===== config.mk =====
export PLATFORM = asap7
export DESIGN_NAME = neuron_mac
export DESIGN_NICKNAME = d
export VERILOG_FILES = /design/src/rtl/neuron_mac.sv
export SDC_FILE = /design/constraint.sdc
export NUM_CORES = 1
export LEC_CHECK = 0
export BUFFER_PORTS_ARGS = -buffer_cell BUFx2_ASAP7_75t_R
export CAP_MARGIN = 0
export CORE_MARGIN = 3
export CORE_UTILIZATION = 30
export CORNER = TC
export CTS_BUF_LIST = BUFx8_ASAP7_75t_R
export DETAILED_ROUTE_END_ITERATION = 16
export HOLD_SLACK_MARGIN = 15.0
export SLEW_MARGIN = 20
export SYNTH_ARGS = -nofsm -noshare
export SYNTH_HDL_FRONTEND = slang
export SYNTH_SLANG_ARGS = --single-unit

===== constraint.sdc =====
# times in ps, capacitances in fF
create_clock -name clk -period 2150 [get_ports clk]
set_input_delay 107.5 -clock clk [delete_from_list [all_inputs] [get_ports clk]]
set_output_delay 107.5 -clock clk [all_outputs]
set_load 2 [all_outputs]

===== src/rtl/neuron_mac.sv =====
// neuron_mac: multiply-accumulate datapath for one MLP neuron.
// Streams numWeight signed activations, reads the matching weight from the
// neuron's weight memory (1-cycle read latency), accumulates the products,
// adds the bias and emits one signed sum per vector with a 1-cycle pulse.
// Optional feature macro: NEURON_SAT_EN (saturating accumulate and bias add);
// when it is undefined both adds wrap as plain two's complement.
module neuron_mac #(
    parameter int numWeight    = 784,
    parameter int addressWidth = 10,
    parameter int dataWidth    = 16
) (
    input  logic                            clk,
    input  logic                            rst_n,
    input  logic                            in_valid,
    input  logic signed [dataWidth-1:0]     in_data,
    output logic                            in_ready,
    output logic                            w_ren,
    output logic        [addressWidth-1:0]  w_radd,
    input  logic signed [dataWidth-1:0]     w_in,
    input  logic signed [2*dataWidth-1:0]   bias,
    output logic                            out_valid,
    output logic signed [2*dataWidth-1:0]   out_data
);

    localparam int AW = 2 * dataWidth;
    localparam logic signed [AW-1:0] SUM_MAX = {1'b0, {(AW-1){1'b1}}};
    localparam logic signed [AW-1:0] SUM_MIN = {1'b1, {(AW-1){1'b0}}};
    localparam logic [addressWidth-1:0] LAST_ADDR = addressWidth'(numWeight - 1);

    typedef enum logic [1:0] {
        ACCEPT = 2'd0,
        W1     = 2'd1,
        W2     = 2'd2,
        OUT    = 2'd3
    } state_t;

    state_t                   state;
    state_t                   state_next;
    logic [addressWidth-1:0]  cnt;
    logic                     accept;
    logic signed [dataWidth-1:0] d1;
    logic                     v1;
    logic signed [AW-1:0]     prod;
    logic                     v2;
    logic signed [AW-1:0]     acc;

    // Sum of two accumulator-width values, clamped or wrapped by build option.
    function automatic logic signed [AW-1:0] add_sum(
        input logic signed [AW-1:0] a,
        input logic signed [AW-1:0] b
    );
`ifdef NEURON_SAT_EN
        logic signed [AW:0] s;
        s = {a[AW-1], a} + {b[AW-1], b};
        if (s[AW] != s[AW-1])
            return s[AW] ? SUM_MIN : SUM_MAX;
        else
            return s[AW-1:0];
`else
        return a + b;
`endif
    endfunction

    assign in_ready = (state == ACCEPT);
    assign accept   = in_valid & in_ready;
    // The weight memory samples enable and address on the accepting edge.
    assign w_ren    = accept;
    assign w_radd   = cnt;

    // State register.
    always_ff @(posedge clk or negedge rst_n) begin
        if (!rst_n)
            state <= ACCEPT;
        else
            state <= state_next;
    end

    // Next state: stay in ACCEPT until the last input, then three drain cycles.
    always_comb begin
        state_next = state;
        case (state)
            ACCEPT:  if (accept && cnt == LAST_ADDR) state_next = W1;
            W1:      state_next = W2;
            W2:      state_next = OUT;
            OUT:     state_next = ACCEPT;
            default: state_next = ACCEPT;
        endcase
    end

    // Weight address counter, wrapping after the last input of a vector.
    always_ff @(posedge clk or negedge rst_n) begin
        if (!rst_n)
            cnt <= '0;
        else if (accept)
            cnt <= (cnt == LAST_ADDR) ? '0 : cnt + addressWidth'(1);
    end

    // Align input with the weight arriving one cycle later, then multiply.
    always_ff @(posedge clk or negedge rst_n) begin
        if (!rst_n) begin
            d1   <= '0;
            v1   <= 1'b0;
            prod <= '0;
            v2   <= 1'b0;
        end else begin
            d1   <= in_data;
            v1   <= accept;
            prod <= d1 * w_in;
            v2   <= v1;
        end
    end

    // Accumulate valid products; clear once the result has been taken in OUT.
    always_ff @(posedge clk or negedge rst_n) begin
        if (!rst_n)
            acc <= '0;
        else if (state == OUT)
            acc <= '0;
        else if (v2)
            acc <= add_sum(acc, prod);
    end

    // Result register: bias add in OUT with a single-cycle valid pulse.
    always_ff @(posedge clk or negedge rst_n) begin
        if (!rst_n) begin
            out_valid <= 1'b0;
            out_data  <= '0;
        end else begin
            out_valid <= (state == OUT);
            if (state == OUT)
                out_data <= add_sum(acc, bias);
        end
    end

endmodule

Word level (Yosys, flattened, before mapping). Cells that the tools add are included.

Add/subtract/negate cells: 3. Multipliers: 1. Div/mod/pow operators: 0. Magnitude comparators: 0. Equal/unequal tests: 5. Shifts and indexed selects: 0. Multiplexer cells: 5. Bitwise operators: 1. Reductions and logical operators: 3.

Operator list (number): adder 32 bit (2); 2-to-1 mux 32 bit (2); multiplier 16 x 16 -> 32 bit (1); adder 10 x 1 -> 10 bit, second input constant (1); equality test 10 bit, second input constant (1); 2-to-1 mux 10 bit (1); case mux 2 bit (4 select lines) (1); equality test 2 bit, second input constant (2); equality test 2 x 1 -> 1 bit, second input constant (1); logical NOT 2 bit (1); 2-to-1 mux 2 bit (1); inequality test 2 x 1 -> 1 bit, second input constant (1); nonzero test 2 bit (1); bitwise AND 1 bit (1); logical AND 1 bit (1).

Register bits after elaboration: 127. Latch bits: 0. Bits in writable memories: 0. Bits in read-only memories: 0. Input bits: 67. Output and inout port bits: 45. Logic and storage cells: 27. Memories kept: 0.

Depth between registers and ports, before layout. Gate-level depths: netlist of the first run.

Depth after elaboration: 5. Mapped depth: 25. Gate-level depth less buffers: 22.

Least setup slack after synthesis of the first run. OpenSTA, ideal clock, no wires.

Kind: input -> register. Start point: input w_in[1]. End point: register prod[28]. Setup time: 22.0 ps. Data arrival time: 898.2 ps. Data required time: 2128.0 ps. Path slack: 1229.8 ps. Cell stages on the path: 23. Buffers on the path: 3. Cell sequence: BUFx2 -> BUFx2 -> AND2x2 -> FAx1 -> INVx1 -> FAx1 -> INVx1 -> OA211x2 -> BUFx2 -> FAx1 -> XOR2x2 -> FAx1 -> AND2x2 -> AO22x1 -> OR2x2 -> OA211x2 -> AO221x1 -> AO22x2 -> OA21x2 -> OAI21x1 -> AO21x2 -> OR3x2 -> AND5x2.

Cells in the longest elaborated chain, start to end: 1.

Ends and longest elaborated chain: start, declared (RTL line 19) `input logic signed [dataWidth-1:0] w_in,`; multiplier 16 x 16 -> 32 bit (RTL line 108) `prod <= d1 * w_in;`; end signal, assigned (RTL line 108); end, declared (RTL line 43) `logic signed [AW-1:0] prod;`.

No other way between the ends. A chain may end at the register's enable or synchronous reset.

Worst setup path in the final report of the first run.
Start point: register d1[2]. End point: register prod[28].

Cells in the longest elaborated chain, start to end: 1.

Ends and longest elaborated chain: start, declared (RTL line 41) `logic signed [dataWidth-1:0] d1;`; start signal, assigned (RTL line 106) `d1 <= in_data;`; multiplier 16 x 16 -> 32 bit (RTL line 108).

No other way between the ends.

==> results of run 1 <==
[per-layer routing]
| layer | GRT usage | part of all wire | up-vias |
|---|---|---|---|
| M7 | 0 | 0 | - |
| M3 | 0.09187 | 0.43 | 793 |
| M2 | 0.1338 | 0.43 | 9835 |
| M1 | - | - | 6388 |
| M5 | 0.01499 | 0.036 | 2 |
| M4 | 0.01976 | 0.10 | 67 |
| M6 | 0 | 0 | 0 |
[through the flow]
stage / cells / util / hold slack, ps / instance area, µm² / worst slack (ps)
2_1_floorplan: 2313 / - / 46.63 / 269.3 / 1230
3_3_place_gp: 2613 / 0.3238 / 47.38 / 279.4 / 1198
3_5_place_dp: 2613 / 0.3238 / 47.91 / 279.4 / 1187
4_1_cts: 2645 / 0.3293 / 32.43 / 284.2 / 1195
5_1_grt: 2645 / 0.3293 / 30.85 / 284.2 / 1158
6_report: 2645 / 0.3293 / 38.59 / 284.2 / 1191
[synth_stat cells, types with 5 or more instances]
cell type,count,area [µm²]
AOI21x1,8,0.9331
BUFx2,84,6.124
AO221x1,9,1.312
OR4x1,5,0.5103
OR3x1,63,5.511
OA211x2,31,3.616
NAND2x1,89,7.786
XOR2x2,100,16.04
OR2x2,52,4.549
AND2x2,296,25.89
INVx1,486,21.26
XNOR2x2,148,23.74
OAI22x1,12,1.750
AND4x1,7,0.7144
AO22x1,6,0.7873
AO211x2,5,1.166
MAJx2,89,11.68
NOR3x1,5,0.8019
OA22x2,5,0.7290
AO21x1,77,6.736
AND3x1,61,5.336
DFFASRHQNx1,127,48.14
NOR2x1,55,4.811
OAI21x1,31,3.616
OA21x2,63,6.430
OA31x2,6,1.312
FAx1,234,47.76
[registers in the layout, summed over array words and instances, names as in the netlist]
register and flops:
acc 32, d1 16, out_data 32, out_valid 1
prod 32, state 2, v1 1, v2 1
w_radd 10
[worst max-delay path by stage]
stage | endpoint | slack, ps | depth (start not counted)
2_1_floorplan | prod[28] | 1230 | 23
3_3_place_gp | prod[28] | 1198 | 20
3_5_place_dp | prod[28] | 1187 | 20
4_1_cts | prod[28] | 1195 | 21
5_1_grt | prod[29] | 1158 | 19
6_report | prod[28] | 1191 | 21
[cells by family after synthesis]
| family | count (synthesis) | synth area share |
|---|---|---|
| buf+inv | 575 | 0.1055 |
| compound gates | 271 | 0.1186 |
| other cells | 1 | 0.0001658 |
| flops | 127 | 0.1825 |
| fa+ha+maj | 323 | 0.2253 |
| xor+xnor | 250 | 0.1521 |
| simple gates | 640 | 0.2158 |
[worst reg2reg max path, stage by stage (launching register included)]
cell	delay, ps
DFFASRHQNx1	75
INVx1	75
AND2x2	47
XNOR2x2	38
XNOR2x2	32
FAx1	72
INVx1	21
OA211x2	46
FAx1	71
XOR2x2	50
FAx1	80
AND2x2	44
AO22x1	34
OR2x2	27
OA211x2	32
AO221x1	30
AO22x2	32
OA21x2	31
OAI21x1	23
AO21x2	30
OR3x2	19
AND5x2	34
[layout make-up]
class	count	area share
Tap cell	271	0.02781
Inverter	489	0.07557
Timing Repair Buffer	115	0.03001
Sequential cell	127	0.1694
Multi-Input combinational cell	1484	0.6608
Tie cell	127	0.01955
Clock inverter	15	0.006413
Clock buffer	17	0.01047
==> metrics.md, run 1 <==
| Metric | Value |
|---|---|
| Most used cell, CP | FAx1 |
| Clock buffer depth | 2 |
| Type of origin of the critical path | flop |
| Via count | ~17000 |
| Post_cts resized | 0 |
| Sequential cell area | 48.14 µm² |
| Synth warnings | 1 |
| R2R cell count | 21 |
| Setup-failing EPs final | 0 |
| Worst r2r dst | prod[28] |
| Core area | 862.9 µm² |
| Die width | approximately 36 µm |
| Root buf cell | BUFx8 |
| Slowest cell on crit path | FAx1 |
| Worst R2R Start | d1[2] |
| Final min period | 958.5 ps |
| CP required | 2197 ps |
| Distinct cells, synth | 46 |
| CP Cell Sequence | INVx1, AND2x2, XNOR2x2, XNOR2x2, FAx1, INVx1, OA211x2, FAx1, XOR2x2, FAx1, AND2x2, AO22x1, OR2x2, OA211x2, AO221x1, AO22x2, OA21x2, OAI21x1, AO21x2, OR3x2, AND5x2 |
| TritonRoute pass-1 iters | 4 |
| Max incr delay on CP | 80 ps |
| Hold WC Path Type | in2reg |
| M3 WL | between 2 and 2.5 mm |
| Die height | between 30 and 40 µm |
| Rows | between 100 and 150 |
| Top FF cell, synth | DFFASRHQNx1 |
| Worst hold endpoint | d1[14] |
| CP Max Fanout | 18 |
| Worst Tran Pin Value | 162.3 ps |
| Vias in the first global route | 15830 |
| Post-DRT Antenna Nets | 0 |
| Netlist Area Pre-Place | 263.8 µm² |
| Fill cells | 4136 |
| Setup bufs post-CTS | 0 |
| Final HPWL DP | 4.576 mm |
| Outcome | finished clean |
| Worst Setup SP | d1[2] |
| Setup TNS Final | 0 ps |
| RSZ-0062 raised after global routing | no |
| Commonest non-fill, non-tap cell in the layout | INVx1 |
| Residual DRC | 0 |
| DR WL/cell | slightly above 2 µm |
| FF+latch count, synth | 127 |
| First-pass GRT wire length | 8.675 mm |
| Seq/Total Area, Yosys | 0.1825 |
| Max Slew Vio Count | 0 |
| Area grow syn2layout | 7.727% |
| Min-delay src | in_data[14] |
| Worst-Skew Late Latency | 71 ps |
| Multi-input gate area | 187.8 µm² |
| CTS buffer count | 17 |
| CTS clock-pin slew for the worst setup and hold paths | between 20 and 25 ps |
| Crit Path Category | reg2reg |
| GRT Total Usage | 0.05305 |
| Diode count | 0 |
| Avg Vias per Cell | 6.459 |
| H-tree level count | 4 |
| Syn_area_per_cell | 0.1206 µm² |
| Worst setup EP type | flop |
| Async set-or-reset flop fraction in the synthesized netlist | 1.000 |
| Worst Skew | 8.498 ps |
| Wl on M2 | 2.360 mm |
| Largest net degree at the start of global routing | between 80 and 90 |
| Hold buffers post-CTS | 0 |
| Proportion of layout cells with a drive suffix above 1 | 0.4006 |
| Initial Util | 0.3057 |
| Number of hold violations in the final report | 0 |
| Die Area | 0.001271 mm² |
| Cells on Worst Hold Path | 1 |
| Slew Limit Headroom | 0.4928 |
| I/O Buffers | 111 |
| Tcrit/Tclk final | 0.4458 |
| Worst path bufs/invs | 2 |
| Gpl congestion | 0.5748 |
| CP top delay family | compound AO/OA/AOI/OAI gates |
| Most frequent cells in the layout | INVx1 (487), AND2x2 (296), FAx1 (234), XNOR2x2 (148) |
| Max cap viols | 0 |
| Arr. time, crit path | 1006 ps |
| Io pins | 112 |
| Post-Synthesis Cells | 2187 |
| Sink Count | about 130 |
| M4 WL | 546 µm |
| Fmax | 1.043 GHz |
| Routed WL | 5.471 mm |
| R2R Setup Slk | 1191 ps |
| Final net count | 2662 |
| CTS tree | done |
| Initial drt markers | 360 |
| Gr ovfl total | 0 |
Power of run 1 is not shown: default switching activity piles up to over one toggle a cycle in this logic, so the estimate is an artifact.
==> run 2, diff against run 1 <==
==> constraint.sdc (replaced) <==
# times in ps, capacitances in fF
create_clock -name clk -period 960 [get_ports clk]
set_input_delay 48 -clock clk [delete_from_list [all_inputs] [get_ports clk]]
set_output_delay 48 -clock clk [all_outputs]
set_load 2 [all_outputs]
==> run 2 against run 1 <==
  * Clock skew is 1.3 ps lower
  * Critical path type unchanged
  * Sequential share of layout area is 0.32 points lower
  * First-iteration DRC count is 9.4% higher
  * Cell count is 2.7% higher
==> metrics.md, run 2 (synthesized netlist as in run 1, its figures left out) <==
| Metric | Value |
|---|---|
| M3 WL | 2.401 mm (+1.5%) |
| GRT Total Usage | 0.05275 (-0.0002978) |
| TritonRoute pass-1 iters | 4 (unchanged) |
| Final HPWL DP | 4.656 mm (+1.8%) |
| Number of hold violations in the final report | 0 (unchanged) |
| Diode count | 0 (unchanged) |
| Routed WL | 5.496 mm (+0.46%) |
| Setup-failing EPs final | 0 (unchanged) |
| Commonest non-fill, non-tap cell in the layout | INVx1 |
| Root buf cell | BUFx8 |
| Die height | 35.65 µm (unchanged) |
| Worst Tran Pin Value | 225.8 ps (+63.46 ps) |
| Outcome | finished clean |
| Proportion of layout cells with a drive suffix above 1 | 0.4176 (+0.01700) |
| Placed cell area | 280.7 µm² (+0.48%) |
| Avg Vias per Cell | 6.476 (+0.26%) |
| Design Area, Final | 289.6 µm² (+1.9%) |
| M4 WL | 553 µm (+1.3%) |
| Setup TNS Final | 0 ps (unchanged) |
| Setup WS post-layout | 42.36 ps (-1149 ps) |
| Worst setup EP type | flop |
| Final net count | 2733 (+2.7%) |
| Die width | 35.65 µm (unchanged) |
| H-tree level count | 4 (unchanged) |
| RSZ-0062 raised after global routing | no |
| Die Area | 0.001271 mm² (unchanged) |
| Sink Count | 127 (unchanged) |
| CP required | 1009 ps (-1189 ps) |
| Arr. time, crit path | 966 ps (-40 ps) |
| CTS tree | done |
| CP Max Fanout | 15 (-3) |
| Largest net degree at the start of global routing | 69 (-17%) |
| Initial drt markers | 394 (+9.4%) |
| Area grow syn2layout | 9.772% |
| CTS buffer count | 17 (unchanged) |
| Rows | 108 (unchanged) |
| Gr ovfl total | 0 (unchanged) |
| Vias in the first global route | 15960 (+0.83%) |
| Post_cts resized | 0 (unchanged) |
| Final min period | 917.6 ps (-40.88 ps) |
| Initial Util | 0.3057 (unchanged) |
| Largest regs | acc x32, out_data x32, prod x32 |
| Max cap viols | 0 (unchanged) |
| Wl on M2 | 2.323 mm (-1.6%) |
| DR WL/cell | 2.024 µm (-2.2%) |
| Post-DRT Antenna Nets | 0 (unchanged) |
| Gpl congestion | 0.5766 (+0.31%) |
| Worst-Skew Late Latency | 69 ps (-2 ps) |
| Tcrit/Tclk final | 0.9559 (+0.5101) |
| Fmax | 1.090 GHz (+4.5%) |
| Slew Limit Headroom | 0.2945 (-0.1983) |
| Worst Skew | 7.170 ps (-1.328 ps) |
| Type of origin of the critical path | flop |
| Crit Path Category | reg2reg |
| Hold WC Path Type | in2reg |
| Io pins | 112 (unchanged) |
| Via count | 17590 (+2.9%) |
| CTS clock-pin slew for the worst setup and hold paths | 19 ps (-2 ps) |
| I/O Buffers | 111 (unchanged) |
| Final core utilization | 0.3356 (+0.006252) |
| Place WS | 43.77 ps (-1143 ps) |
| Clock buffer depth | 2 (unchanged) |
| Residual DRC | 0 (unchanged) |
| Most frequent cells in the layout | INVx1 (488), AND2x2 (296), FAx1 (234), BUFx2 (163), XNOR2x2 (148) |
| Max Slew Vio Count | 0 (unchanged) |
| First-pass GRT wire length | 8.666 mm (-0.10%) |
| Core area | 862.9 µm² (unchanged) |
[run 2: cell types whose count changed in the layout (fill, tap and decap cells not counted), sizes merged]
| cell | delta |
|---|---|
| BUF | +73 |
| INV | -2 |
[run 2: path summary, 6_finish.rpt]
path                            startpoint          end  slack [ps]  cells past startpoint
worst max-delay path                 d1[7]     prod[29]          42                     21
worst min-delay path               bias[0]  out_data[0]          25                      4
worst max register to register       d1[7]     prod[29]          42                     21
worst min register to register          v1           v2          45                      1
max in group asynchronous            rst_n      acc[27]         773                      4
min in group asynchronous            rst_n      acc[28]          30                      3
[run 2: cell type report]
| type | instances | area [µm²] |
|---|---|---|
| inverter | 489 | 21.48 |
| clock buffer | 19 | 3.324 |
| clock inverter | 13 | 1.487 |
| tap | 271 | 7.902 |
| sequential | 127 | 48.14 |
| tie | 127 | 5.555 |
| fill | 4220 | 573.3 |
| timing repair buffer | 186 | 13.91 |
| multi-input combinational | 1484 | 187.8 |
[run 2: worst max-delay path, cell delays in order, from the launching register on]
cell and delay (ps):
DFFASRHQNx1 68, INVx1 61, NAND2x1 25, FAx1 73, FAx1 67, INVx1 22, FAx1 44, INVx1 19
FAx1 47, INVx1 22, FAx1 42, INVx1 20, FAx1 102, XOR2x2 50, NAND2x1 20, OR3x1 23
AOI22x1 16, OR3x1 34, AO32x1 35, AO21x1 30, AO32x1 36, XOR2x2 34
[run 2: metal layers]
| layer | vias up | track usage |
|---|---|---|
| M5 | 6 | 0.01503 |
| M1 | 6532 | - |
| M3 | 819 | 0.09295 |
| M7 | - | 0 |
| M4 | 85 | 0.02033 |
| M2 | 10150 | 0.1304 |
| M6 | 2 | 0 |
[run 2: what timing repair did]
item                                    in CTS  in global routing
hold buffers                                51                  2
setup buffers                                0                  2
hold endpoints to repair                    39                  2
endpoints found under the setup margin       0                  1
[run 2: metrics by stage]
stage / hold WS (ps) / std cells
floorplan: 26.84 / 2313
global placement: 47.29 / 2629
detailed placement: 49.30 / 2629
CTS: 15.26 / 2712
global route: 18.70 / 2716
finish: 24.62 / 2716
Power of run 2 is left out for the same reason.
==> run 3, diff against run 2 <==
--- a/config.mk
+++ b/config.mk
@@ -5,7 +5,7 @@
 export SDC_FILE = /design/constraint.sdc
 export NUM_CORES = 1
 export LEC_CHECK = 0
-export BUFFER_PORTS_ARGS = -buffer_cell BUFx2_ASAP7_75t_R
+export BUFFER_PORTS_ARGS = -buffer_cell BUFx4_ASAP7_75t_R
 export CAP_MARGIN = 0
 export CORE_MARGIN = 3
 export CORE_UTILIZATION = 30
==> run 3 against run 2 <==
  * Die area unchanged
  * Flip-flop and latch count unchanged
  * Non-clock buffer count down 6
  * Hold slack worse by 1.7 ps
  * Largest cell class unchanged
==> metrics.md, run 3 (synthesized netlist as in run 1, its figures left out) <==
| Metric | Value |
|---|---|
| R2R cell count | 21 (unchanged) |
| Final net count | 2727 (-0.22%) |
| Arr. time, crit path | 965 ps (-2 ps) |
| Crit Path Category | reg2reg |
| CTS clock-pin slew for the worst setup and hold paths | 20 ps (about the same) |
| Rows | 108 (unchanged) |
| Routed WL | 5.430 mm (-1.2%) |
| Worst r2r dst | prod[28] |
| Global route hottest layer | M2 |
| Outcome | finished clean |
| Cells on Worst Hold Path | 3 (-1) |
| CTS buffer count | 17 (unchanged) |
| M3 WL | 2.421 mm (+0.83%) |
| RSZ-0062 raised after global routing | no |
| Clock buffer depth | 2 (unchanged) |
| First-pass GRT wire length | 8.615 mm (-0.59%) |
| Core area | 862.9 µm² (unchanged) |
| Post_cts resized | 0 (unchanged) |
| Largest regs | acc x32, out_data x32, prod x32 |
| Number of hold violations in the final report | 0 (unchanged) |
| M2 usage | 0.1255 (-0.004915) |
| I/O Buffers | 111 (unchanged) |
| Root buf cell | BUFx8 |
| Die width | 35.65 µm (unchanged) |
| Post-DRT Antenna Nets | 0 (unchanged) |
| Slowest cell on crit path | DFFASRHQNx1 |
| Fmax | 1.091 GHz (+0.12%) |
| Io pins | 112 (unchanged) |
| Gr ovfl total | 0 (unchanged) |
| M3 usage | 0.09481 (+0.001858) |
| Global-route track usage on M4 | 0.02027 (-0.00005989) |
| Worst hold endpoint | d1[8] |
| Via count | 17390 (-1.1%) |
| Placed cell area | 283.6 µm² (+1.0%) |
| Largest net degree at the start of global routing | 69 (unchanged) |
| Die height | 35.65 µm (unchanged) |
| Die Area | 0.001271 mm² (unchanged) |
| Most frequent cells in the layout | INVx1 (486), AND2x2 (296), FAx1 (234), XNOR2x2 (148) |
| Proportion of layout cells with a drive suffix above 1 | 0.4170 (-0.0006127) |
| Avg Vias per Cell | 6.417 (-0.91%) |
| Initial drt markers | 321 (-19%) |
| Max cap viols | 0 (unchanged) |
| Final min period | 916.5 ps (-1.148 ps) |
| Worst Tran Pin Value | 219.2 ps (-6.550 ps) |
| Max Slew Vio Count | 0 (unchanged) |
| H-tree level count | 4 (unchanged) |
| Worst R2R Start | d1[1] |
| Max incr delay on CP | 88 ps (-14 ps) |
| Setup-failing EPs final | 0 (unchanged) |
| Commonest non-fill, non-tap cell in the layout | INVx1 |
| R2R Setup Slk | 44 ps (about the same) |
| Min-delay src | in_data[8] |
| Area grow syn2layout | 11.02% |
| Residual DRC | 0 (unchanged) |
| DR WL/cell | 2.004 µm (-0.98%) |
| CTS tree | done |
| Initial Util | 0.3057 (unchanged) |
| GRT Total Usage | 0.05256 (-0.0001988) |
| Vias in the first global route | 16140 (+1.1%) |
| CP Max Fanout | 17 (+2) |
| CP Cell Sequence | INVx4, AND2x2, XNOR2x2, XNOR2x2, FAx1, INVx1, OA211x2, FAx1, XOR2x2, FAx1, AND2x2, AO22x1, OR2x2, OA211x2, AO221x1, AO22x2, OA21x2, OAI21x1, AO21x2, OR3x2, AND5x2 |
| Most used cell, CP | FAx1 |
| Type of origin of the critical path | flop |
| M4 WL | 539 µm (-2.5%) |
| Slew Limit Headroom | 0.3150 (+0.02047) |
| Design Area, Final | 292.9 µm² (+1.1%) |
| Wl on M2 | 2.244 mm (-3.4%) |
| Final HPWL DP | 4.607 mm (-1.0%) |
| Setup TNS Final | 0 ps (unchanged) |
| Tcrit/Tclk final | 0.9547 (-0.001196) |
| Worst-Skew Late Latency | 71 ps (+2 ps) |
| Gpl congestion | 0.5788 (+0.38%) |
| Worst Skew | 7.699 ps (+0.5286 ps) |
| Hold_ws | 22.90 ps (-1.720 ps) |
| CP required | 1008 ps (about the same) |
| Hold WC Path Type | in2reg |
| TritonRoute pass-1 iters | 4 (unchanged) |
| Diode count | 0 (unchanged) |
| Sink Count | 127 (unchanged) |
| Worst setup EP type | flop |
## run 3: worst max-delay path by stage
stage | startpoint | to | slack [ps] | cells past startpoint
floorplan | d1[1] | prod[28] | 75 | 23
global placement | d1[12] | prod[29] | 49 | 19
detailed placement | d1[12] | prod[29] | 39 | 19
CTS | d1[12] | prod[29] | 33 | 19
global route | d1[12] | prod[29] | 10 | 20
finish | d1[1] | prod[28] | 44 | 21
## run 3: metal layers
metal	vias up	part of all wire
M1	6519	-
M2	9995	0.41
M3	795	0.45
M4	81	0.099
M5	0	0.041
M6	0	0
M7	-	0
## run 3: repair_timing
action	CTS	global route
hold buffers	47	2
endpoints found under the hold margin	63	2
setup endpoints to repair	0	2
setup buffers	0	4
## run 3: layout make-up
cell class | instances | area (µm²)
clock buffer | 17 | 2.974
clock inverter | 15 | 2.391
fill | 4181 | 570.0
inverter | 489 | 21.48
multi-input combinational | 1484 | 187.8
sequential | 127 | 48.14
tap | 271 | 7.902
tie | 127 | 5.555
timing repair buffer | 180 | 16.65
## run 3: through the flow
step	std cells	utilization	setup WS (ps)
after floorplan	2313	-	75.30
after global placement	2625	0.3286	48.52
after detailed placement	2625	0.3286	39.14
after CTS	2704	0.3388	32.82
after global routing	2710	0.3394	10.19
final	2710	0.3394	43.51
## run 3: worst max-delay path: cells and delay by family (launching register included)
| family | cells | cell delay (ps) |
|---|---|---|
| flip-flops | 1 | 88 |
| adder cells (fa/ha/maj) | 3 | 218 |
| AO/OA/AOI/OAI | 8 | 257 |
| AND/OR/NAND/NOR | 5 | 155 |
| XOR/XNOR | 3 | 117 |
| buffers and inverters | 2 | 53 |
Power of run 3 is left out for the same reason.
